$ cat src/rtl/lcd_sequencer.sv
// HD44780 write sequencer for a Nios II custom-instruction port: power-up wait,
// fixed init commands, then one timed LCD write per start pulse with a done strobe.
//
// state     | meaning
// PWR_WAIT  | post-reset settling delay before any LCD access
// INIT_LOAD | fetch the next init command from the ROM
// SETUP     | RS/data driven, E low, address setup time
// PULSE     | E high
// HOLD      | E low, RS/data held
// EXEC      | LCD busy executing the command (long wait for clear/home)
// DONE      | one-cycle completion strobe for a CPU write
// IDLE      | ready for the next CPU write
module lcd_sequencer #(
    parameter int SETUP_CYC     = 3,
    parameter int EN_CYC        = 25,
    parameter int HOLD_CYC      = 3,
    parameter int EXEC_CYC      = 2000,
    parameter int LONG_EXEC_CYC = 82000,
    parameter int POWERUP_CYC   = 750000,
    parameter int CNT_W         = 20
) (
    input  logic        clk,
    input  logic        reset_n,
    input  logic        start,
    input  logic [31:0] dataa,
    output logic        done,
    output logic [31:0] result,
    output logic        ready,
    output logic        lcd_en,
    output logic        lcd_rs,
    output logic        lcd_rw,
    output logic [7:0]  lcd_data
);

    typedef enum logic [2:0] {
        PWR_WAIT, INIT_LOAD, SETUP, PULSE, HOLD, EXEC, DONE, IDLE
    } state_t;

    // A zero-length phase behaves as a one-cycle phase.
    function automatic logic [CNT_W-1:0] load_val(input int cyc);
        return (cyc > 1) ? CNT_W'(cyc - 1) : '0;
    endfunction

    function automatic logic [7:0] init_rom(input logic [1:0] i);
        case (i)
            2'd0:    return 8'h38;
            2'd1:    return 8'h0C;
            2'd2:    return 8'h06;
            default: return 8'h01;
        endcase
    endfunction

    localparam logic [CNT_W-1:0] SETUP_LD = load_val(SETUP_CYC);
    localparam logic [CNT_W-1:0] EN_LD    = load_val(EN_CYC);
    localparam logic [CNT_W-1:0] HOLD_LD  = load_val(HOLD_CYC);
    localparam logic [CNT_W-1:0] EXEC_LD  = load_val(EXEC_CYC);
    localparam logic [CNT_W-1:0] LONG_LD  = load_val(LONG_EXEC_CYC);
    localparam logic [CNT_W-1:0] PWR_LD   = load_val(POWERUP_CYC);

    state_t           state;
    logic [CNT_W-1:0] timer;
    logic [1:0]       idx;
    logic             armed;
    logic             is_init;
    logic             pending;
    logic [9:0]       req_word;
    logic             cpu_busy;
    logic             long_cmd;
    logic [9:0]       next_req;
    logic             unused_dataa;

    assign unused_dataa = ^dataa[31:10];
    assign lcd_rw       = 1'b0;
    assign result       = {22'b0, req_word};
    assign cpu_busy     = !is_init && (state inside {SETUP, PULSE, HOLD, EXEC, DONE});
    // Clear (0x01) and return-home (0x02/0x03) need the long execution wait.
    assign long_cmd     = !lcd_rs && (lcd_data[7:2] == 6'd0);
    assign next_req     = pending ? req_word : dataa[9:0];

    always_ff @(posedge clk or negedge reset_n) begin
        if (!reset_n) begin
            state    <= PWR_WAIT;
            timer    <= '0;
            idx      <= 2'd0;
            armed    <= 1'b0;
            is_init  <= 1'b1;
            pending  <= 1'b0;
            req_word <= 10'd0;
            done     <= 1'b0;
            ready    <= 1'b0;
            lcd_en   <= 1'b0;
            lcd_rs   <= 1'b0;
            lcd_data <= 8'd0;
        end else begin
            done <= 1'b0;
            if (timer != '0)
                timer <= timer - CNT_W'(1);
            if (start && !pending && state != IDLE && !cpu_busy) begin
                pending  <= 1'b1;
                req_word <= dataa[9:0];
            end
            case (state)
                PWR_WAIT: begin
                    // Reset leaves the timer at zero, so the first cycle arms it.
                    if (!armed) begin
                        armed <= 1'b1;
                        if (PWR_LD == '0)
                            state <= INIT_LOAD;
                        else
                            timer <= PWR_LD - CNT_W'(1);
                    end else if (timer == '0) begin
                        state <= INIT_LOAD;
                    end
                end
                INIT_LOAD: begin
                    is_init  <= 1'b1;
                    lcd_rs   <= 1'b0;
                    lcd_data <= init_rom(idx);
                    timer    <= SETUP_LD;
                    state    <= SETUP;
                end
                SETUP: if (timer == '0) begin
                    lcd_en <= 1'b1;
                    timer  <= EN_LD;
                    state  <= PULSE;
                end
                PULSE: if (timer == '0) begin
                    lcd_en <= 1'b0;
                    timer  <= HOLD_LD;
                    state  <= HOLD;
                end
                HOLD: if (timer == '0) begin
                    timer <= long_cmd ? LONG_LD : EXEC_LD;
                    state <= EXEC;
                end
                EXEC: if (timer == '0) begin
                    if (is_init) begin
                        idx <= idx + 2'd1;
                        if (idx != 2'd3) begin
                            state <= INIT_LOAD;
                        end else if (pending || start) begin
                            // A request queued during init runs without showing ready.
                            pending  <= 1'b0;
                            is_init  <= 1'b0;
                            req_word <= next_req;
                            lcd_rs   <= next_req[9];
                            lcd_data <= next_req[7:0];
                            timer    <= SETUP_LD;
                            state    <= SETUP;
                        end else begin
                            ready <= 1'b1;
                            state <= IDLE;
                        end
                    end else begin
                        done  <= 1'b1;
                        state <= DONE;
                    end
                end
                DONE: begin
                    ready <= 1'b1;
                    state <= IDLE;
                end
                IDLE: if (start) begin
                    ready    <= 1'b0;
                    is_init  <= 1'b0;
                    req_word <= dataa[9:0];
                    lcd_rs   <= dataa[9];
                    lcd_data <= dataa[7:0];
                    timer    <= SETUP_LD;
                    state    <= SETUP;
                end
            endcase
        end
    end

endmodule

$ cat config.mk
export PLATFORM = ihp-sg13g2
export DESIGN_NAME = lcd_sequencer
export DESIGN_NICKNAME = d
export VERILOG_FILES = /design/src/rtl/lcd_sequencer.sv
export SDC_FILE = /design/constraint.sdc
export NUM_CORES = 1
export LEC_CHECK = 0
export BUFFER_PORTS_ARGS = -buffer_cell sg13g2_buf_2
export CORE_MARGIN = 20
export CORE_UTILIZATION = 50
export CTS_BUF_LIST = sg13g2_buf_16
export DETAILED_ROUTE_END_ITERATION = 10
export PLACE_DENSITY = 0.73
export SYNTH_ARGS = -nofsm -noshare
export SYNTH_HDL_FRONTEND = slang
export SYNTH_SLANG_ARGS = --single-unit
$ cat constraint.sdc
create_clock -name clk -period 3.88 [get_ports clk]
set_clock_uncertainty 0.05 [all_clocks]
set_input_delay 0.582 -clock clk [delete_from_list [all_inputs] [get_ports clk]]
set_output_delay 0.582 -clock clk [all_outputs]
set_load 0.01 [all_outputs]
# Word-level counts from Yosys, hierarchy flattened
# Index checks and enable logic that the tools add are counted.
[classes]
add_sub_neg = 2
n_mul = 0
n_div = 0
n_lt_le_gt_ge = 0
eq_ne = 23
n_shift = 0
muxes = 67
bitwise_logic = 0
n_reduce_logical = 25
[op_table]
columns = ["op", "n"]
rows = [
  ["2-to-1 mux 20 bit", 10],
  ["case mux 20 bit (7 select lines)", 1],
  ["2-to-1 mux 10 bit", 7],
  ["2-to-1 mux 8 bit", 5],
  ["2-to-1 mux 3 bit", 10],
  ["2-to-1 mux 1 bit", 25],
  ["case mux 3 bit (8 select lines)", 1],
  ["case mux 8 bit (3 select lines)", 1],
  ["zero test 20 bit", 1],
  ["case mux 10 bit (2 select lines)", 1],
  ["nonzero test 20 bit", 1],
  ["subtractor 20 x 1 -> 20 bit, second input constant", 1],
  ["case mux 6 bit (3 select lines)", 1],
  ["2-to-1 mux 17 bit", 1],
  ["inequality test 2 bit, second input constant", 7],
  ["equality test 3 bit, second input constant", 4],
  ["AND reduction 6 bit", 2],
  ["inequality test 2 x 1 -> 1 bit, second input constant", 5],
  ["case mux 1 bit (3 select lines)", 3],
  ["AND reduction 3 bit", 3],
  ["AND reduction 7 bit", 1],
  ["equality test 3 x 2 -> 1 bit, second input constant", 2],
  ["zero test 6 bit", 1],
  ["inequality test 6 bit, second input constant", 1],
  ["14 further kinds", 22],
]
[word_totals]
register_bits = 50
latch_bits = 0
mem_bits_rw = 0
mem_bits_ro = 0
inputBits = 35
mem_count = 0

# Depth between registers and ports, before layout
# Gate-level depths: netlist of run 1.
[depth]
ltp_word = 11
mapped_depth = 8
ltp_nobuf = 5

# Worst setup path after synthesis of run 1
# No wires, ideal clock.
[synth_timing]
path_type = "input port to flip-flop"
start = "in start"
end = "reg lcd_data[4]"
arrival_ns = 1.429
required_time_ns = 3.712
setup_slack_ns = 2.283
stages = 7
path_buffers = 2
cell_sequence = "buf_1 nand2_1 a21oi_1 nand4_1 and2_1 buf_4 mux2_1"
[synth_between]
elab_chain_cells = 3
[synth_rtl]
columns = ["item", "line", "rtl"]
rows = [
  ["start, declared", "24", "input logic start,"],
  ["logical OR 1 bit", "141", "end else if (pending || start) begin"],
  ["inequality test 2 x 1 -> 1 bit (no line)", "--", ""],
  ["AND reduction 6 bit (no line) (*)", "--", ""],
  ["end signal, assigned", "118", "lcd_data <= init_rom(idx);"],
  ["end signal, assigned", "147", "lcd_data <= next_req[7:0];"],
  ["end signal, assigned", "168", "lcd_data <= dataa[7:0];"],
  ["end, declared", "32", "output logic [7:0] lcd_data"],
]
# Every way passes the cells marked *; elsewhere a longest branch is shown, timed or not.
# A chain may end at the register's enable or synchronous reset.

# Final worst setup path of run 1
[layout_timing]
start = "reg timer[0]"
end = "reg lcd_en"
[layout_between]
elab_chain_cells = 3
[layout_rtl]
columns = ["item", "line", "rtl"]
rows = [
  ["start, declared", "61", "logic [CNT_W-1:0] timer;"],
  ["start signal, assigned", "97", "timer <= timer - CNT_W'(1);"],
  ["start signal, assigned", "110", "timer <= PWR_LD - CNT_W'(1);"],
  ["start signal, assigned", "133", "timer <= long_cmd ? LONG_LD : EXEC_LD;"],
  ["zero test 20 bit (*)", "122, 127", ""],
  ["inequality test 2 x 1 -> 1 bit (no line)", "--", ""],
  ["AND reduction 3 bit (no line) (*)", "--", ""],
  ["end signal, assigned", "91", "lcd_en <= 1'b0;"],
  ["end signal, assigned", "123", "lcd_en <= 1'b1;"],
  ["end signal, assigned", "128", "lcd_en <= 1'b0;"],
  ["end, declared", "29", "output logic lcd_en,"],
]
# Marked as above.

==> results of run 1 <==
registers in the layout, indices dropped and copies added, names as in the netlist, 2 cells and up:
signal,flops
idx,2
lcd_data,8
state,3
timer,20
req_word,10
per-stage QoR:
step,power (mW),setup slack (ns)
final,1.21,2.07
after global routing,1.24,1.94
after CTS,1.21,2.04
after global placement,0.712,1.97
after detailed placement,0.712,1.94
after floorplan,0.701,2.28
cell usage in the layout, fill, tap and decap left out, types with 9 or more instances in the layout:
cell type	count
dfrbpq_1	50
buf_2	34
o21ai_1	27
mux2_1	25
nor2_1	24
tielo	23
buf_1	21
nand2_1	19
a21oi_1	18
inv_1	16
nand3_1	13
xnor2_1	11
nor3_1	10
and2_1	10
buf_16	9
per-layer routing:
metal,global-route usage (%),up-vias,share of wire (%)
Metal4,0,0,1.5
Metal2,17.5,1082,54
Metal3,11.6,36,44
Metal5,0,-,0
Metal1,-,1226,-
path summary, 6_finish.rpt:
check,endpoint,cells after the start,slack (ns),start
hold reg to reg,timer[19],2,0.25,timer[19]
max in group asynchronous,done,3,2.65,reset_n
setup / recovery,lcd_en,7,2.07,timer[0]
min in group asynchronous,timer[19],1,0.60,reset_n
hold / removal,timer[19],2,0.25,timer[19]
setup reg to reg,lcd_en,7,2.07,timer[0]
layout make-up:
cell class	count	area, um^2	share of cell area (%)
clock buffers	9	408	6.81
clock inverters	6	32.7	0.544
inverters	10	54.4	0.907
multi-input cells	223	2430	40.4
flip-flops and latches	50	2450	40.8
tie cells	23	167	2.78
repair buffers	55	461	7.68
power breakdown:
group | internal, mW | switching, mW | total, mW
Combinational | 0.00823 | 0.0221 | 0.0304
Sequential | 0.678 | 0.000874 | 0.678
Clock | 0.342 | 0.158 | 0.500
Total | 1.03 | 0.181 | 1.21
cell families after synthesis:
logic type,count (synthesis),synth area share (%)
and+or+nand+nor,124,22.3
DFF,50,46.8
buffers and inverters,49,6.79
muxes,25,8.66
AOI/OAI and AO/OA,60,11.4
other,1,0.139
xor gates and xnor gates,14,3.88
tightest hold or removal path, delay by kind of cell (launching register included):
| family | cells | cell delay [ns] |
|---|---|---|
| compound gates | 1 | 0.05 |
| flops | 1 | 0.17 |
| simple gates | 1 | 0.04 |
==> run summary, run 1 <==
Drt pass-1 iters - 4
Hold Vio Cnt, Final - 0
ANT cells - 0
Number of max-cap violations - 0
Post-synth top area cell - dfrbpq_1
Metal4 wire length - 154 um
CTS Hold Buffers Added - 0
Share of cells above drive strength 1 - 13.3%
Metal2 wire length - 5360 um
Peak supply drop - 2060 uV
WL/cell - 26.4 um
Most used cell, CP - buf_1
Final Critical Period - 1.81 ns
Crit Path Max Fanout - 8
Register bit count reported by yosys - 50
Synthesis Warnings - 1
Core Footprint - 0.0100 mm^2
Crit path max-delay cell type - nand3_1
Clk Latency, worst-skew pair - 0.16 ns
Ys flop type - dfrbpq_1
Routed Wire Length - 9940 um
Critical-path cell list - nor4_2, nand3_1, buf_1, nor2_2, buf_1, and2_1, mux2_1
Largest net degree at the start of global routing - 9
Setup Buffers After CTS - 0
Final setup viols - 0
CTS Root Cell - buf_16
Synth Instances - 323
All-Layer GR Usage - 7.10%
Mapped Area - 0.00524 mm^2
PD cells - 202 mW/mm^2
Min-delay worst type - reg2reg
Register area share after synthesis - 46.8%
Commonest cells post-synth - 50 x dfrbpq_1, 35 x buf_1, 27 x o21ai_1
Worst setup path class - reg2reg
WP buf/inv - 2
Sum Neg Setup Slack - 0 ns
Unique cell type count in the Yosys netlist - 32
PortBufs - 34
DP Area - 0.00556 mm^2
Slew @ Worst Pin - 0.450 ns
Final period util - 46.7%
GPL Wtd Cong - 0.527
Max-fanout violation count - 0
Clk sinks - 50
Synth top area cells - dfrbpq_1 47%, mux2_1 8.7%, buf_1 4.8%, o21ai_1 4.7%, nor2_1 3.3%
CP Data Arrival Time - 1.80 ns
TritonCTS clock tree - done
Well tap count - 0
Die H - 142 um
Placement Rows - 26
DP Wirelength - 7650 um
RSZ-0062 raised after global routing - no
Die width - 142 um
H-tree Lvls - 3
Upper clock frequency limit - 552 MHz
Placed cells - 361
Metal3 WL - 4420 um
Count leader, synth - dfrbpq_1
Pleak - 285 nW
Initial Util - 52.4%
Area grow syn2layout - 14.5%
Number of remaining DRC errors - 0
Num CTS Buffers - 9
CP Launch Type - register
Vias per cell - 6.23
Vias - 2344
Iteration-0 DRC count of the detailed router - 107
Setup crit end kind - register
Die area - 0.0203 mm^2
I/O pin count - 80
Final Slew Violations - 0
First-pass GRT wire length - 15900 um
Slew HR - 82.0%
Non-Filler Instances - 376
PostCTS Resize Cnt - 0
Kind of cell adding the most delay to the critical path - simple AND/OR/NAND/NOR gates
Top cell type's share of synthesized area - 46.8%
Syn_area_per_cell - 16.2 um^2
Worst-case clock buffer depth - 2
Fill cells - 528
Post-route design area - 0.00600 mm^2
Initial antenna violation count - 0
Minimum hold slack - 0.253 ns
Nets@finish - 407
CP max stage delay - 0.30 ns
Vias in the first global route - 2554
Final core occ - 60.0%
WP data required - 3.87 ns
Status - finished clean
Total global routing overflow - 0
Final antenna-violating net count - 0
Clock transition at the registers of the reported paths - 0.02 ns
(Power assumes the default switching activity.)
==> run 2, diff against run 1 <==
Settings changed: ABC_AREA set to 1.
Clock period 3.88 ns to 1.7 ns, I/O delays scaled along.
==> run 2 against run 1 <==
Clock power increased by 130%. Synthesized cell count increased by 27%. Maximum frequency increased by 17%. Combinational power increased by 77%. Clock-buffer cell count unchanged. Area after synthesis increased by 5.6%. Sequential power increased by 120%. Global-route usage decreased by 0.099 points. Register-to-register slack got worse by 1.9 ns. Wire length increased by 7.0%. Worst setup slack got worse by 1.9 ns. Power increased by 120%.
==> run summary, run 2 <==
Clock transition at the registers of the reported paths - 0.02 ns
NetSw - 0.391 mW
Max FFs per register - 20
Synthesis Warnings - 1
DP Wirelength - 8500 um
Biggest register - timer
Slew @ Worst Pin - 0.300 ns
Clock Power Share - 42.2%
Most frequent cells in the layout - 76 x nand2_1, 50 x dfrbpq_1, 48 x inv_1, 43 x nor2_1, 38 x buf_2
Worst setup path class - reg2reg
Largest regs - timer (20), req_word (10), lcd_data (8)
Simple-gate area share of the yosys netlist - 28.5%
Mapped Area - 0.00553 mm^2
Vias - 2801
Status - finished clean
XOR/XNOR Fraction of Synth Area - 2.89%
CTS Hold Buffers Added - 0
Commonest non-fill, non-tap cell in the layout - nand2_1
Die area - 0.0211 mm^2
Final Slew Violations - 0
Core Footprint - 0.0107 mm^2
Register bit count reported by yosys - 50
Critical-path cell list - nand2_2, nor2_1, inv_2, buf_1, nor2_2, nand2_2, nand2_2, buf_2, o21ai_1
Crit Path Max Fanout - 8
Crit path max-delay cell type - dfrbpq_1
Min-delay worst type - reg2reg
Drt pass-1 iters - 4
Slew HR - 88.0%
CP Data Arrival Time - 1.54 ns
Fill cells - 580
Area grow syn2layout - 15.8%
Fin worst setup slack - 0.145 ns
Number of remaining DRC errors - 0
Vias per cell - 5.81
GPL Wtd Cong - 0.502
Placement Rows - 27
PD cells - 418 mW/mm^2
Total global routing overflow - 0
Cell Int Power - 2.29 mW
Die width - 145 um
Hold Vio Cnt, Final - 0
Pre-CTS WS - 0.138 ns
Power Total - 2.68 mW
Synth top area cells - dfrbpq_1 44%, nand2_1 10%, nor2_1 5.8%, a21oi_1 5.7%, o21ai_1 4.9%
Register area share after synthesis - 44.3%
CP max stage delay - 0.25 ns
Iteration-0 DRC count of the detailed router - 187
Nets@finish - 513
Kind of cell adding the most delay to the critical path - simple AND/OR/NAND/NOR gates
Count leader, synth - nand2_1
Clk Latency, worst-skew pair - 0.16 ns
Commonest cells post-synth - 76 x nand2_1, 50 x dfrbpq_1, 44 x nor2_1
Final period util - 91.5%
Sequential Power Share - 55.8%
Number of max-cap violations - 0
ANT cells - 0
First-pass GRT wire length - 17000 um
Clk sinks - 50
Multiplexer area fraction after synthesis - 0%
I/O pin count - 80
Max-fanout violation count - 0
Share of cells above drive strength 1 - 13.9%
Pleak - 301 nW
Routed Wire Length - 10600 um
Largest family of logic cells by synthesized area - simple AND/OR/NAND/NOR gates
H-tree Lvls - 3
Final Critical Period - 1.55 ns
Ys flop type - dfrbpq_1
Unique cell type count in the Yosys netlist - 29
Vias in the first global route - 2835
Syn_area_per_cell - 13.5 um^2
Largest net degree at the start of global routing - 9
Final antenna-violating net count - 0
CTS Root Cell - buf_16
WL/cell - 22.1 um
Peak supply drop - 3270 uV
TritonCTS clock tree - done
Logic pwr share - 2.0%
Final setup viols - 0
Top cell type's share of synthesized area - 44.3%
Compound-gate portion of the synthesized area - 15.0%
Synth Instances - 411
WP buf/inv - 3
Most used cell, CP - nand2_2
Multi-input logic area - 0.00257 mm^2
Worst-case clock buffer depth - 2
Initial antenna violation count - 0
RSZ-0062 raised after global routing - no
Upper clock frequency limit - 643 MHz
Initial Util - 51.8%
Setup crit end kind - register
Num CTS Buffers - 9
Die H - 145 um
Sw Share - 14.6%
Well tap count - 0
Sequential cell area - 0.00245 mm^2
All-Layer GR Usage - 7.00%
Sum Neg Setup Slack - 0 ns
Post-synth top area cell - dfrbpq_1
PortBufs - 34
WP data required - 1.69 ns
CP Launch Type - register
==> run 2: cell types whose count changed in the layout (fill, tap and decap cells not counted), moves of 6 or more <==
cell     before  now
nor2_2        1    9
buf_1        21   28
nor2_1       24   43
nand2_2       1    7
inv_1        16   48
a21oi_1      18   35
mux2_1       25    0
nand2_1      19   76
and2_1       10    4
==> run 2: per-layer routing <==
layer	share of wire, %	wire (um)	track usage [%]	vias up
Metal3	41	4370	10.6	55
Metal1	-	-	-	1484
Metal4	1.9	205	0.0656	11
Metal5	0.34	36	0	-
Metal2	57	6030	18.3	1251
==> run 2: final cells by class <==
| class | instances | area share (%) |
|---|---|---|
| clock buffer | 9 | 6.37 |
| clock inverter | 6 | 0.510 |
| inverter | 43 | 3.68 |
| multi-input combinational | 285 | 40.1 |
| sequential | 50 | 38.2 |
| tie | 23 | 2.60 |
| timing repair buffer | 66 | 8.55 |
==> run 2: per-stage QoR <==
step                cells  instance area, um^2  hold WS (ns)  utilization (%)
floorplan             433                 5690         0.227                -
global placement      465                 5950         0.227             55.7
detailed placement    465                 5950         0.232             55.7
CTS                   480                 6390         0.239             59.8
global route          482                 6410         0.250             60.0
finish                482                 6410         0.236             60.0
==> run 2: logic make-up after synthesis <==
family                    after synthesis
and+or+nand+nor                       189
AOI/OAI and AO/OA                      85
buffers and inverters                  75
DFF                                    50
xor gates and xnor gates               11
other                                   1
==> run 2: power by group through the flow <==
stage | Combinational (mW) | Sequential [mW] | Clock [mW]
4_1_cts | 0.0512 | 1.50 | 1.15
3_3_place_gp | 0.0500 | 1.51 | 0
6_report | 0.0539 | 1.50 | 1.13
3_5_place_dp | 0.0512 | 1.51 | 0
2_1_floorplan | 0.0258 | 1.51 | 0
5_1_grt | 0.0601 | 1.50 | 1.19
==> run 2: path summary, 6_finish.rpt <==
kind / cells after the start / slack [ns] / end / start
setup / recovery: 9 / 0.15 / req_word[9] / state[0]
hold / removal: 2 / 0.24 / lcd_data[1] / lcd_data[1]
setup reg to reg: 9 / 0.15 / req_word[9] / state[0]
hold reg to reg: 2 / 0.24 / lcd_data[1] / lcd_data[1]
max in group asynchronous: 3 / 0.86 / timer[11] / reset_n
min in group asynchronous: 1 / 0.30 / req_word[6] / reset_n
==> run 2: what timing repair did <==
| item | CTS | global route |
|---|---|---|
| endpoints found under the setup margin | 0 | 10 |
| gates resized for setup | 0 | 1 |
| setup buffers | 0 | 2 |
==> run 2: worst min-delay path: cells and delay by family (launching register included) <==
kind	cells	cell delay, ns
DFF	1	0.17
and+or+nand+nor	2	0.08
==> run 3, diff against run 2 <==
Settings changed: RECOVER_POWER set to 100, TNS_END_PERCENT set to 10.
==> run 3 against run 2 <==
Combinational power down 2%. Highest routed layer is now Metal4. Clock power hardly changed. Largest cell class unchanged. First-iteration DRC count is 9.6% lower.
==> run summary, run 3 (synthesis results as in run 2) <==
Die width - 145 um
Routed Wire Length - 10600 um
Peak supply drop - 3270 uV
Upper clock frequency limit - 645 MHz
TritonCTS clock tree - done
All-Layer GR Usage - 7.00%
Total global routing overflow - 0
Die area - 0.0211 mm^2
Drt pass-1 iters - 4
GR peak layer - Metal2
Fill cells - 593
Vias in the first global route - 2835
Non-Filler Instances - 482
FF-to-FF End - lcd_data[5]
Num CTS Buffers - 9
WP data required - 1.69 ns
CP startpoint - timer[0]
Grt Metal2 use - 18.3%
ANT cells - 0
Final Critical Period - 1.55 ns
Fin worst setup slack - 0.149 ns
Metal4 usage - 0.0656%
Initial antenna violation count - 0
Minimum hold slack - 0.234 ns
Largest regs - timer (20), req_word (10), lcd_data (8)
Post-route design area - 0.00636 mm^2
Hold Vio Cnt, Final - 0
Min-delay worst type - reg2reg
Reg2Reg Depth - 12
Nets@finish - 513
Worst-case clock buffer depth - 2
Final period util - 91.2%
Vias - 2776
Die H - 145 um
Final Slew Violations - 0
Biggest register - timer
GPL Wtd Cong - 0.502
WL/cell - 22.0 um
Area grow syn2layout - 14.9%
Most frequent cells in the layout - 77 x nand2_1, 53 x buf_1, 50 x dfrbpq_1, 48 x inv_1, 44 x nor2_1
Clk sinks - 50
Commonest non-fill, non-tap cell in the layout - nand2_1
PD cells - 421 mW/mm^2
Number of remaining DRC errors - 0
CP Launch Type - register
Pleak - 301 nW
Sum Neg Setup Slack - 0 ns
CP Capture Point - lcd_data[5]
First-pass GRT wire length - 17000 um
Slew HR - 87.8%
Metal3 global-route usage - 10.6%
Worst setup path class - reg2reg
Number of max-cap violations - 0
Crit Path Max Fanout - 8
Power Total - 2.68 mW
Multi-input logic area - 0.00256 mm^2
Slew @ Worst Pin - 0.306 ns
Largest net degree at the start of global routing - 9
Vias per cell - 5.76
Max-fanout violation count - 0
Iteration-0 DRC count of the detailed router - 169
Well tap count - 0
DP Area - 0.00595 mm^2
Final setup viols - 0
Sequential cell area - 0.00245 mm^2
H-tree Lvls - 3
DP Wirelength - 8500 um
PortBufs - 34
CP Data Arrival Time - 1.54 ns
RSZ-0062 raised after global routing - no
Clk Latency, worst-skew pair - 0.16 ns
Status - finished clean
Max FFs per register - 20
CTS Hold Buffers Added - 0
Core Footprint - 0.0107 mm^2
Reg2reg start - timer[0]
Placement Rows - 27
Clock transition at the registers of the reported paths - 0.02 ns
Initial Util - 51.8%
Share of cells above drive strength 1 - 8.30%
Placed cells - 465
CTS Root Cell - buf_16
Final core occ - 59.5%
Pre-CTS WS - 0.138 ns
I/O pin count - 80
Setup crit end kind - register
Final antenna-violating net count - 0
R2R Setup Slk - 0.15 ns
-- run 3: cell count changes in the layout (fill, tap and decap cells not counted) --
cell / before / now
buf_1: 28 / 53
buf_2: 38 / 13
nand2_1: 76 / 77
nand2_2: 7 / 6
nor2_1: 43 / 44
nor2_2: 9 / 8
-- run 3: repair_timing --
item                                    4_1_cts  5_1_grt
setup buffers                                 0        2
endpoints found under the setup margin        0       10
resized for setup                             0        1
-- run 3: layout make-up --
class                      instances  share of cell area (%)
clock buffer                       9                    6.42
tie                               23                    2.63
timing repair buffer              66                    7.91
clock inverter                     6                   0.514
multi-input combinational        285                    40.3
inverter                          43                    3.71
sequential                        50                    38.5
-- run 3: power breakdown --
| part | internal [mW] | switching (mW) | total, mW |
|---|---|---|---|
| clock | 0.780 | 0.350 | 1.13 |
| sequential | 1.50 | 0.000272 | 1.50 |
| combinational | 0.0135 | 0.0393 | 0.0529 |
-- run 3: worst min-delay path by stage --
| stage | start | end | slack, ns | cells after the start |
|---|---|---|---|---|
| CTS | lcd_data[1] | lcd_data[1] | 0.24 | 2 |
| detailed placement | lcd_data[1] | lcd_data[1] | 0.23 | 2 |
| finish | lcd_data[1] | lcd_data[1] | 0.23 | 2 |
| floorplan | timer[15] | timer[15] | 0.23 | 2 |
| global placement | lcd_data[1] | lcd_data[1] | 0.23 | 2 |
| global route | lcd_en | lcd_en | 0.25 | 2 |
-- run 3: worst max-delay path: stages, from the launching register on --
cell and delay (ns):
dfrbpq_1 0.20, nor2_2 0.09, nor2b_2 0.14, nand2_2 0.10
nor3_2 0.13, buf_1 0.13, buf_1 0.08, nor2_1 0.05
nor2_2 0.06, nand3_1 0.10, buf_1 0.18, nand2_1 0.07
nand2_1 0.05
-- run 3: routing by layer --
layer / up-vias / wire [um]
Metal1: 1485 / -
Metal2: 1249 / 5970
Metal3: 42 / 4390
Metal4: 0 / 227
Metal5: - / 0
